--- src/rtl/comparator_pkg.sv ---
// comparator_pkg: shared types and constants for the comparator self-test
package comparator_pkg;
  typedef enum logic [1:0] {IDLE, RUN, DRAIN, DONE} state_e;
  localparam logic [2:0] REL_GT = 3'b100;
  localparam logic [2:0] REL_LT = 3'b010;
  localparam logic [2:0] REL_EQ = 3'b001;
  localparam int ERRW = 16;
endpackage

--- src/rtl/cmp_expect_pipe.sv ---
// cmp_expect_pipe: LAT-deep delay line keeping expected results aligned with the DUT response
module cmp_expect_pipe #(
  parameter int W = 12,
  parameter int LAT = 0
) (
  input  logic         clk,
  input  logic         rst_n,
  input  logic [W-1:0] d_i,
  output logic [W-1:0] q_o
);
  if (LAT == 0) begin : g_thru
    logic unused_clk;
    assign unused_clk = clk ^ rst_n;
    assign q_o = d_i;
  end else begin : g_sr
    logic [W-1:0] sr_q [LAT];
    always_ff @(posedge clk or negedge rst_n)
      if (!rst_n) for (int i = 0; i < LAT; i++) sr_q[i] <= '0;
      else begin
        sr_q[0] <= d_i;
        for (int i = 1; i < LAT; i++) sr_q[i] <= sr_q[i-1];
      end
    assign q_o = sr_q[LAT-1];
  end
endmodule

--- src/rtl/comparator_4bit_bist.sv ---
// comparator_4bit_bist: exhaustive operand sweep driver and result checker for a magnitude comparator
module comparator_4bit_bist
  import comparator_pkg::*;
#(
  parameter int WIDTH = 4,
  parameter int LAT = 0
) (
  input  logic             clk,
  input  logic             rst_n,
  input  logic             start,
  output logic [WIDTH-1:0] a_o,
  output logic [WIDTH-1:0] b_o,
  input  logic             greater_i,
  input  logic             less_i,
  input  logic             equal_i,
  output logic             busy,
  output logic             done,
  output logic             pass,
  output logic [ERRW-1:0]  err_count,
  output logic             first_err_valid,
  output logic [WIDTH-1:0] first_err_a,
  output logic [WIDTH-1:0] first_err_b
);
  localparam int CW = 2 * WIDTH;
  localparam int PW = 1 + CW + 3;
  localparam int DW = LAT > 0 ? $clog2(LAT + 1) : 1;
  state_e state_q, state_d;
  logic [CW-1:0] cnt_q, cnt_d, fe_q, fe_d;
  logic [DW-1:0] dcnt_q, dcnt_d;
  logic [ERRW-1:0] err_q, err_d;
  logic pass_q, pass_d, fe_vld_q, fe_vld_d;
  logic [2:0] exp_now, chk_exp;
  logic [PW-1:0] pipe_in, pipe_out;
  logic chk_vld, mism;
  logic [CW-1:0] chk_ab;
  assign a_o = cnt_q[CW-1:WIDTH];
  assign b_o = cnt_q[WIDTH-1:0];
  assign exp_now = a_o > b_o ? REL_GT : a_o < b_o ? REL_LT : REL_EQ;
  // valid tag marks the cycles that carry a real vector, so DRAIN/IDLE slots are never checked
  assign pipe_in = {state_q == RUN, cnt_q, exp_now};
  cmp_expect_pipe #(.W(PW), .LAT(LAT)) u_pipe (
    .clk  (clk),
    .rst_n(rst_n),
    .d_i  (pipe_in),
    .q_o  (pipe_out)
  );
  assign {chk_vld, chk_ab, chk_exp} = pipe_out;
  assign mism = chk_vld && ({greater_i, less_i, equal_i} != chk_exp);
  always_comb begin
    state_d = state_q;
    cnt_d = cnt_q;
    dcnt_d = dcnt_q;
    err_d = err_q;
    pass_d = pass_q;
    fe_vld_d = fe_vld_q;
    fe_d = fe_q;
    if (mism) begin
      err_d = &err_q ? err_q : err_q + 1'b1;
      fe_vld_d = 1'b1;
      fe_d = fe_vld_q ? fe_q : chk_ab;
    end
    case (state_q)
      IDLE: if (start) begin
        state_d = RUN;
        cnt_d = '0;
        err_d = '0;
        pass_d = 1'b0;
        fe_vld_d = 1'b0;
        fe_d = '0;
      end
      RUN: if (&cnt_q) begin
        state_d = LAT > 0 ? DRAIN : DONE;
        dcnt_d = '0;
      end else cnt_d = cnt_q + 1'b1;
      DRAIN: if (dcnt_q == DW'(LAT - 1)) state_d = DONE;
        else dcnt_d = dcnt_q + 1'b1;
      default: state_d = IDLE;
    endcase
    // the final check lands on the same edge that enters DONE, so judge from err_d
    if (state_d == DONE && state_q != DONE) pass_d = err_d == '0;
  end
  always_ff @(posedge clk or negedge rst_n)
    if (!rst_n) begin
      state_q <= IDLE;
      cnt_q <= '0;
      dcnt_q <= '0;
      err_q <= '0;
      pass_q <= 1'b0;
      fe_vld_q <= 1'b0;
      fe_q <= '0;
    end else begin
      state_q <= state_d;
      cnt_q <= cnt_d;
      dcnt_q <= dcnt_d;
      err_q <= err_d;
      pass_q <= pass_d;
      fe_vld_q <= fe_vld_d;
      fe_q <= fe_d;
    end
  assign busy = state_q == RUN || state_q == DRAIN;
  assign done = state_q == DONE;
  assign pass = pass_q;
  assign err_count = err_q;
  assign first_err_valid = fe_vld_q;
  assign first_err_a = fe_q[CW-1:WIDTH];
  assign first_err_b = fe_q[WIDTH-1:0];
endmodule

--- config.mk ---
export PLATFORM = ihp-sg13g2
export DESIGN_NAME = comparator_4bit_bist
export DESIGN_NICKNAME = d
export VERILOG_FILES = /design/src/rtl/comparator_pkg.sv /design/src/rtl/cmp_expect_pipe.sv /design/src/rtl/comparator_4bit_bist.sv
export SDC_FILE = /design/constraint.sdc
export NUM_CORES = 1
export LEC_CHECK = 0
export BUFFER_PORTS_ARGS = -buffer_cell sg13g2_buf_4
export CORE_MARGIN = 20
export CORE_UTILIZATION = 56
export CTS_BUF_LIST = sg13g2_buf_16
export CTS_CLUSTER_DIAMETER = 40
export DETAILED_ROUTE_END_ITERATION = 10
export PLACE_DENSITY = 0.89
export SYNTH_ARGS = -nofsm -noshare
export SYNTH_HDL_FRONTEND = slang
export SYNTH_SLANG_ARGS = --single-unit
--- constraint.sdc ---
create_clock -name clk -period 2.2 [get_ports clk]
set_input_delay 0.66 -clock clk [delete_from_list [all_inputs] [get_ports clk]]
set_output_delay 0.66 -clock clk [all_outputs]
set_load 0.01 [all_outputs]
==> flow_metrics.py, run 1 <==
metrics = {
    "worst_setup_path": {
        "crit_type": "flop to flop",
        "cp_max_fo": 6,
        "worstRegToRegCells": 9,
        "cpMostUsedCell": "nor4_2",
        "crit_path_max_incr_delay_ps": 240,
        "cp-endpoint": "pass",
        "crit_start": "cnt_q[6]",
        "path_cells": "xor2_1, nor4_2, mux2_1, a21o_1, nor3_2, a221oi_1, nor4_2, nand4_1, o21ai_1",
        "cp-start-kind": "flop",
        "crit_slowest_cell": "mux2_1",
        "timing.rr.end": "pass",
        "reg2reg_slack_ps": 270,
        "reg2reg_from": "cnt_q[6]",
        "end_kind": "flop",
        "critPathRequiredTime_ps": 2230,
        "critPathArrivalTime_ps": 1960,
    },
    "timing": {
        "fmax_ghz": 0.519,
        "worstMarginPinSlew_ps": 329,
        "drv_slew": 0,
        "setup_viol": 0,
        "rsz0062_at_grt": "no",
        "clock_skew_ps": 3.05,
        "fin_crit_sh_pct": 87.6,
        "drv_fanout": 0,
        "period_needed_ps": 1930,
        "tns_ps": 0,
        "hold_violations": 0,
        "slew-limit-headroom_pct": 86.9,
    },
    "floorplan": {
        "num_rows": 21,
        "die_h_microns": 122,
        "core_sq_um": 6480,
        "taps": 0,
        "dieArea_sq_um": 14900,
        "ioPinCount": 42,
        "die_w_microns": 122,
        "initial_utilization_pct": 58.4,
    },
    "yosys": {
        "netlist.area_leader.share_pct": 47.9,
        "ys_seq_elements": 37,
        "ys_warn_count": 1,
        "synth_top_area_cell": "dfrbpq_1",
        "synthFlopType": "dfrbpq_1",
        "yosysSeqAreaShare_pct": 47.9,
        "syn_area_sq_um": 3780,
        "synth_area_leaders": "dfrbpq_1, nand2_1, a21oi_1",
        "syn-num-nets": 245,
        "avgSynthCellArea_sq_um": 15.8,
        "yosysUniqueCellTypes": 33,
        "syn_inst": 239,
    },
    "cts": {
        "post-cts-setup-buffers": 0,
        "cts_tree": "built",
        "post_cts_resized": 0,
        "path_clk_slew_ps": 20,
        "clock-sinks": 37,
        "holdBufCountCts": 0,
        "clkLatencyLatePin_ps": 160,
        "h-tree-depth": 3,
        "cts-root-buf": "buf_16",
        "cts_buffers": 9,
        "cts_buffer_depth": 2,
    },
    "routing": {
        "drc_errors": 0,
        "drt-initial-drc-count": 157,
        "vias": 2015,
        "ant_nets": 0,
        "wl_per_cell_microns": 25.1,
        "via_per_inst": 6.61,
        "firstDrtPassIters": 4,
        "wl_mm": 7.65,
    },
    "place": {
        "place_area_sq_um": 4450,
        "place_congestion": 0.492,
        "dp.final_hpwl_mm": 5.81,
        "placed_cells": 293,
        "portBuffers": 41,
    },
    "hold_path": {
        "hold_path_depth": 2,
        "hp-class": "flop to flop",
    },
    "global_route": {
        "grt_start_max_net_pins": 9,
        "grt_pass1_wl_mm": 12.2,
        "grt_pass1_vias": 1966,
        "antenna_found_initial": 0,
        "grt_use_total_pct": 7.49,
        "grt_overflow_total": 0,
    },
    "pwr": {
        "peakVddDrop_mv": 4.03,
        "power_leakage_nw": 138,
        "p_per_area_nw_per_um2": 610,
        "total_power_mw": 2.97,
    },
    "final_layout": {
        "layout.nets": 310,
        "final_cell_area_sq_um": 4870,
        "final_util_pct": 75.2,
        "drive_gt1_share_pct": 19.0,
        "final_cells": 305,
        "antenna_cells": 0,
        "synthToLayoutAreaGrowth_pct": 28.8,
    },
    "job": {
        "maxCapViolCount": 0,
    },
    "run_status": {
        "status": "finished, final reports clean",
    },
}
[cell families (layout without fill, tap and decap cells)]
logic type	after synthesis	count (layout)	synth area share, %
muxes	4	4	1.92
and+or+nand+nor	111	111	27.6
buffers and inverters	22	88	4.03
xor gates and xnor gates	6	6	2.30
DFF	37	37	47.9
AOI/OAI and AO/OA	59	59	16.3
[worst min path at each step]
| stage | endpoint | from | slack, ps |
|---|---|---|---|
| 6_report | pass | pass | 300 |
| 5_1_grt | fe_q[6] | fe_q[6] | 310 |
| 4_1_cts | pass | pass | 300 |
| 3_5_place_dp | pass | pass | 290 |
| 3_3_place_gp | fe_q[0] | fe_q[0] | 290 |
| 2_1_floorplan | pass | pass | 290 |
[synth_stat cells, types with 2 or more instances]
cell,number
nor3_1,8
a21o_1,5
a21oi_1,24
or2_1,2
mux2_1,4
nand2_1,30
and2_1,8
dfrbpq_1,37
nor4_1,3
nor2_1,15
nand3_1,11
a221oi_1,9
nor4_2,2
xor2_1,5
and4_1,4
o21ai_1,18
nor2b_1,4
inv_1,17
nand4_1,8
and3_1,5
nand2b_1,5
buf_1,3
nor3_2,2
[placed cells by master (no fill, tap or decap), types with 4 or more instances in the layout]
cell,n
buf_4,41
dfrbpq_1,37
nand2_1,30
a21oi_1,24
inv_1,20
o21ai_1,18
buf_1,18
nor2_1,15
nand3_1,11
a221oi_1,9
buf_16,9
nand4_1,8
nor3_1,8
and2_1,8
nand2b_1,5
xor2_1,5
a21o_1,5
and3_1,5
nor2b_1,4
mux2_1,4
and4_1,4
[worst max-delay path: cells and delay by family (launching register included)]
kind                      cells  cell delay, ps
and+or+nand+nor               4             730
AOI/OAI and AO/OA             3             480
muxes                         1             240
DFF                           1             230
xor gates and xnor gates      1             130
[power breakdown]
| group | internal [mW] | switching, mW | total (mW) |
|---|---|---|---|
| Combinational | 0.424 | 0.433 | 0.857 |
| Sequential | 1.19 | 0.114 | 1.30 |
| Clock | 0.597 | 0.219 | 0.815 |
| Total | 2.21 | 0.765 | 2.97 |
[stage by stage]
| stage | hold WS (ps) | setup slack [ps] |
|---|---|---|
| floorplan | 292 | 403 |
| global placement | 289 | 217 |
| detailed placement | 291 | 160 |
| CTS | 297 | 282 |
| global route | 311 | 162 |
| finish | 297 | 272 |
[per-layer routing]
metal | vias up | global-route usage, % | wire (microns)
Metal1 | 1022 | - | -
Metal2 | 924 | 19.5 | 3880
Metal3 | 69 | 11.3 | 3420
Metal4 | 0 | 0.130 | 357
Metal5 | - | 0 | 0
[registers in the layout, indices dropped and copies added, names as in the netlist]
signal,count
cnt_q,8
dcnt_q,1
err_count,16
fe_q,8
first_err_valid,1
pass,1
state_q,2
[final cells by class]
type                       instances  area (sq um)
clock buffer                       9           408
clock inverter                     3          16.3
fill                             285          1600
inverter                          17          92.5
multi-input combinational        180          1820
sequential                        37          1810
timing repair buffer              59           726
Note: power is estimated with default switching activity, not from simulation.
==> run 2, diff against run 1 <==
CORE_MARGIN = unset   (was 20)
PLACE_DENSITY = 0.88   (was 0.89)
SYNTH_HIERARCHICAL = 1   (was unset)
==> run 2 against run 1 <==
Compared with the run above:
- critical path depth is 6 higher
- sequential power is essentially flat
- synthesized area is 3.1% higher
- non-clock buffer count up 8
- die area down 6.0%
- worst setup slack lost 140 ps
- global-route usage is 0.72 points higher
- sequential cell count is the same
==> flow_metrics.py, run 2 <==
metrics = {
    "yosys": {
        "ys_warn_count": 4,
        "synth_comb_area_leader": "simple AND/OR/NAND/NOR gates",
        "syn_area_sq_um": 3900,
        "synthMuxAreaShare_pct": 0.977,
        "netlist.area_leader.share_pct": 46.5,
        "synth_xor_area_share_pct": 1.86,
        "synth-compound-area-share_pct": 13.4,
        "syn_inst": 264,
        "ys_seq_elements": 37,
        "yosysSeqAreaShare_pct": 46.5,
        "syn-num-nets": 270,
        "synth_top_area_cell": "dfrbpq_1",
        "synth_simple_gate_area_share_pct": 29.9,
        "synth.most_common_cell": "dfrbpq_1",
        "synthFlopType": "dfrbpq_1",
        "avgSynthCellArea_sq_um": 14.8,
        "yosysUniqueCellTypes": 30,
        "yosys-top-cells-count": "dfrbpq_1, nand2_1, buf_1, a21oi_1",
        "synth_area_leaders": "dfrbpq_1, nand2_1, a21oi_1",
    },
    "worst_setup_path": {
        "cp-start-kind": "flop",
        "cp_max_fo": 7,
        "crit_family": "simple AND/OR/NAND/NOR gates",
        "critPathRequiredTime_ps": 2230,
        "end_kind": "flop",
        "crit_start": "cnt_q[7]",
        "crit_type": "flop to flop",
        "reg2reg_slack_ps": 130,
        "cp_num_buf_inv": 3,
        "critPathArrivalTime_ps": 2100,
        "cpMostUsedCell": "nor2_1",
        "crit_path_max_incr_delay_ps": 220,
        "reg2reg_from": "cnt_q[7]",
        "path_cells": "inv_1, nor2_1, nand2b_1, nor2_1, a221oi_1, nor2_1, xnor2_1, nand3_1, buf_4, buf_1, and3_2, a221oi_1, or4_1, or4_1, o21ai_1",
        "crit_slowest_cell": "dfrbpq_1",
    },
    "routing": {
        "drt-initial-drc-count": 185,
        "drc_errors": 0,
        "vias": 2047,
        "via_per_inst": 6.52,
        "wl_mm": 7.88,
        "wl_per_cell_microns": 25.1,
        "firstDrtPassIters": 4,
        "ant_nets": 0,
    },
    "global_route": {
        "grt_overflow_total": 0,
        "grt_start_max_net_pins": 9,
        "antenna_found_initial": 0,
        "grt_pass1_vias": 2058,
        "grt_use_total_pct": 8.21,
        "grt_pass1_wl_mm": 12.8,
    },
    "timing": {
        "period_needed_ps": 2070,
        "clock_skew_ps": 2.72,
        "slew-limit-headroom_pct": 86.2,
        "drv_fanout": 0,
        "setup_viol": 0,
        "drv_slew": 0,
        "worstMarginPinSlew_ps": 347,
        "hold_violations": 0,
        "fmax_ghz": 0.484,
        "fin_crit_sh_pct": 93.9,
    },
    "final_layout": {
        "layout_commonest_cell": "buf_4",
        "synthToLayoutAreaGrowth_pct": 25.7,
        "drive_gt1_share_pct": 18.5,
        "antenna_cells": 0,
        "final_util_pct": 74.3,
        "layout.nets": 319,
        "final_cell_mix": "buf_4, dfrbpq_1, nand2_1, buf_1, a21oi_1",
        "largest_register_ffs": 16,
        "nFillCells": 282,
    },
    "cts": {
        "cts_tree": "built",
        "clock-sinks": 37,
        "cts-root-buf": "buf_16",
        "h-tree-depth": 3,
        "path_clk_slew_ps": 20,
        "cts_buffer_depth": 2,
        "cts_buffers": 9,
        "clkLatencyLatePin_ps": 160,
        "holdBufCountCts": 0,
    },
    "pwr": {
        "cellInternalPower_mw": 2.16,
        "p_switching_mw": 0.761,
        "p_per_area_nw_per_um2": 596,
        "p_sw_share_pct": 26.0,
        "power_leakage_nw": 146,
        "p_comb_share_pct": 27.5,
        "peakVddDrop_mv": 3.59,
        "total_power_mw": 2.92,
        "seq_power_share_pct": 44.3,
        "clkPwrFrac_pct": 28.2,
    },
    "place": {
        "dp.final_hpwl_mm": 5.98,
        "place_congestion": 0.469,
        "portBuffers": 41,
    },
    "floorplan": {
        "die_w_microns": 118,
        "taps": 0,
        "ioPinCount": 42,
        "dieArea_sq_um": 14000,
        "core_sq_um": 6590,
        "num_rows": 21,
        "initial_utilization_pct": 59.2,
        "die_h_microns": 118,
    },
    "hold_path": {
        "min_from": "fe_q[0]",
        "hp-class": "flop to flop",
    },
    "job": {
        "maxCapViolCount": 0,
    },
    "run_status": {
        "status": "finished, final reports clean",
    },
}
-- run 2: worst paths after layout --
| kind | to | cells after the start |
|---|---|---|
| worst min register to register | fe_q[0] | 2 |
| max in group asynchronous | cnt_q[3] | 2 |
| worst min-delay path | fe_q[0] | 2 |
| worst max register to register | pass | 15 |
| min in group asynchronous | err_count[0] | 1 |
| worst max-delay path | pass | 15 |
-- run 2: what timing repair did --
item	CTS	global route
setup endpoints to repair	0	1
setup buffers	0	3
gates resized for setup	0	1
-- run 2: cell type report --
cell class / count / area, sq um / area share (%)
flip-flops and latches: 37 / 1810 / 37.0
multi-input cells: 185 / 1800 / 36.8
repair buffers: 67 / 791 / 16.1
clock buffers: 9 / 408 / 8.33
inverters: 13 / 70.8 / 1.44
clock inverters: 3 / 16.3 / 0.333
-- run 2: per-stage QoR --
stage | TNS, ps | worst slack [ps] | instances | area (sq um) | hold WS, ps
floorplan | 0 | 337 | 264 | 3900 | 272
CTS | 0 | 91.0 | 311 | 4870 | 299
global route | -29.4 | -29.4 | 314 | 4900 | 306
global placement | 0 | 217 | 299 | 4450 | 286
finish | 0 | 133 | 314 | 4900 | 295
detailed placement | 0 | 124 | 299 | 4450 | 293
-- run 2: worst reg2reg max path, stage by stage (launching register included) --
cell and delay [ps]:
dfrbpq_1 220, inv_1 90, nor2_1 80, nand2b_1 90, nor2_1 40, a221oi_1 200, nor2_1 90, xnor2_1 120
nand3_1 60, buf_4 110, buf_1 110, and3_2 180, a221oi_1 90, or4_1 180, or4_1 210, o21ai_1 80
-- run 2: cell families (layout without fill, tap and decap cells) --
logic type,Yosys count,in the layout
AND/OR/NAND/NOR,127,127
multiplexers,2,2
XOR/XNOR,5,5
AO/OA/AOI/OAI,51,51
buffers and inverters,42,92
flip-flops,37,37
-- run 2: per-layer routing --
layer	global-route usage (%)	wire, microns	up-vias	share of wire [%]
Metal5	0	0	-	0
Metal4	0	266	0	3.4
Metal3	12.2	3410	67	43
Metal2	21.8	4210	933	53
Metal1	-	-	1047	-
-- run 2: power groups by stage --
| stage | combinational (mW) | sequential (mW) | clock, mW |
|---|---|---|---|
| finish | 0.804 | 1.30 | 0.823 |
| global route | 0.879 | 1.32 | 0.855 |
| CTS | 0.774 | 1.30 | 0.830 |
| detailed placement | 0.763 | 1.30 | 0 |
| global placement | 0.748 | 1.29 | 0 |
| floorplan | 0.453 | 1.31 | 0 |
==> run 3, diff against run 2 <==
SETUP_SLACK_MARGIN = 0.3   (was unset)
==> run 3 against run 2 <==
Compared with the run above:
- worst setup slack improved by 110 ps
- largest cell class is now multi-input gates
- sequential power barely moved
- worst hold slack barely moved
- design area rose by 3.7%
- critical path type unchanged
- routed wire length rose by 7.9%
- final cell count rose by 4.8%
- total power rose by 4.9%
- sequential share of layout area fell by 1.1 points
==> flow_metrics.py, run 3 (synthesized netlist as in run 2, its figures left out) <==
metrics = {
    "worst_setup_path": {
        "crit_slowest_cell": "or4_1",
        "path_cells": "inv_4, nor2_2, nand2b_2, buf_2, nor4_2, nor2_1, xnor2_1, nand3_1, buf_1, buf_2, nand3_1, and3_1, or4_1, or4_1, o21ai_1",
        "critPathRequiredTime_ps": 2230,
        "crit_type": "flop to flop",
        "reg2reg_slack_ps": 250,
        "cp-start-kind": "flop",
        "end_kind": "flop",
        "critPathArrivalTime_ps": 1980,
        "cp_max_fo": 5,
        "crit_path_max_incr_delay_ps": 200,
    },
    "routing": {
        "ant_nets": 0,
        "wl_per_cell_microns": 25.8,
        "wl_mm": 8.50,
        "dr_wl_metal4_microns": 568,
        "firstDrtPassIters": 4,
        "vias": 2167,
        "metal2_length_mm": 4.33,
        "drt-initial-drc-count": 193,
        "via_per_inst": 6.59,
        "wl_metal3_mm": 3.61,
        "drc_errors": 0,
    },
    "final_layout": {
        "layout.nets": 334,
        "final_cell_mix": "buf_4, buf_1, nand2_1, dfrbpq_1, a21oi_1",
        "largest_register_ffs": 16,
        "synthToLayoutAreaGrowth_pct": 30.3,
        "antenna_cells": 0,
        "final_cells": 329,
        "final_cell_area_sq_um": 5080,
        "layout_commonest_cell": "buf_4",
        "drive_gt1_share_pct": 24.3,
        "final_util_pct": 77.1,
    },
    "global_route": {
        "antenna_found_initial": 0,
        "grt_pass1_vias": 2103,
        "grt_start_max_net_pins": 9,
        "grt_pass1_wl_mm": 13.3,
        "grt_use_total_pct": 8.53,
        "grt_overflow_total": 0,
    },
    "timing": {
        "fmax_ghz": 0.512,
        "setup_viol": 0,
        "tns_ps": 0,
        "fin_crit_sh_pct": 88.7,
        "drv_slew": 0,
        "drv_fanout": 0,
        "slew-limit-headroom_pct": 86.2,
        "hold_violations": 0,
        "clock_skew_ps": 2.21,
        "worstMarginPinSlew_ps": 346,
        "period_needed_ps": 1950,
        "rsz0062_at_grt": "yes",
    },
    "floorplan": {
        "die_h_microns": 118,
        "initial_utilization_pct": 59.2,
        "taps": 0,
        "die_w_microns": 118,
        "core_sq_um": 6590,
        "dieArea_sq_um": 14000,
        "ioPinCount": 42,
        "num_rows": 21,
    },
    "cts": {
        "path_clk_slew_ps": 20,
        "cts_buffers": 9,
        "holdBufCountCts": 0,
        "h-tree-depth": 3,
        "clock-sinks": 37,
        "clkLatencyLatePin_ps": 160,
        "cts_tree": "built",
        "cts_buffer_depth": 2,
        "cts-root-buf": "buf_16",
    },
    "pwr": {
        "peakVddDrop_mv": 7.40,
        "total_power_mw": 3.07,
        "power_leakage_nw": 142,
        "p_per_area_nw_per_um2": 603,
    },
    "place": {
        "portBuffers": 41,
        "place_congestion": 0.469,
        "placed_cells": 299,
        "dp.final_hpwl_mm": 5.98,
        "place_area_sq_um": 4450,
    },
    "hold_path": {
        "hp-class": "flop to flop",
    },
    "job": {
        "maxCapViolCount": 0,
    },
    "run_status": {
        "status": "finished, final reports clean",
    },
}
run 3: layout make-up:
cell class / count / area, sq um
clock buffers: 9 / 408
clock inverters: 3 / 16.3
fillers: 250 / 1510
inverters: 13 / 83.5
multi-input cells: 185 / 1840
flip-flops and latches: 37 / 1830
repair buffers: 82 / 909
run 3: repair_timing:
item / 4_1_cts / 5_1_grt
gates resized for setup: 13 / 12
setup endpoints to repair: 5 / 12
setup buffers: 10 / 8
pin swaps: 7 / 11
cloned: 0 / 0
run 3: path summary, 6_finish.rpt:
check	depth (start not counted)	to	from
min in group asynchronous	1	err_count[0]	rst_n
max in group asynchronous	2	cnt_q[3]	rst_n
max	15	pass	cnt_q[7]
max reg2reg	15	pass	cnt_q[7]
min	2	fe_q[0]	fe_q[0]
min reg2reg	2	fe_q[0]	fe_q[0]
run 3: per-stage QoR:
stage,worst slack [ps],hold WS (ps)
4_1_cts,304,299
2_1_floorplan,337,272
6_report,248,295
3_3_place_gp,217,286
5_1_grt,111,306
3_5_place_dp,124,293
run 3: worst max-delay path, delay by kind of cell, from the launching register on:
family                    cells  cell delay, ps
and+or+nand+nor               9            1140
buffers and inverters         4             310
DFF                           1             190
xor gates and xnor gates      1             120
AOI/OAI and AO/OA             1              80
run 3: layer usage:
metal / part of all wire, % / track usage, %
Metal5: 0 / 0
Metal4: 6.7 / 0.169
Metal3: 42 / 12.3
Metal2: 51 / 23.0
run 3: power by group:
part	switching (mW)	internal (mW)
sequential	0.131	1.17
combinational	0.468	0.471
clock	0.224	0.597
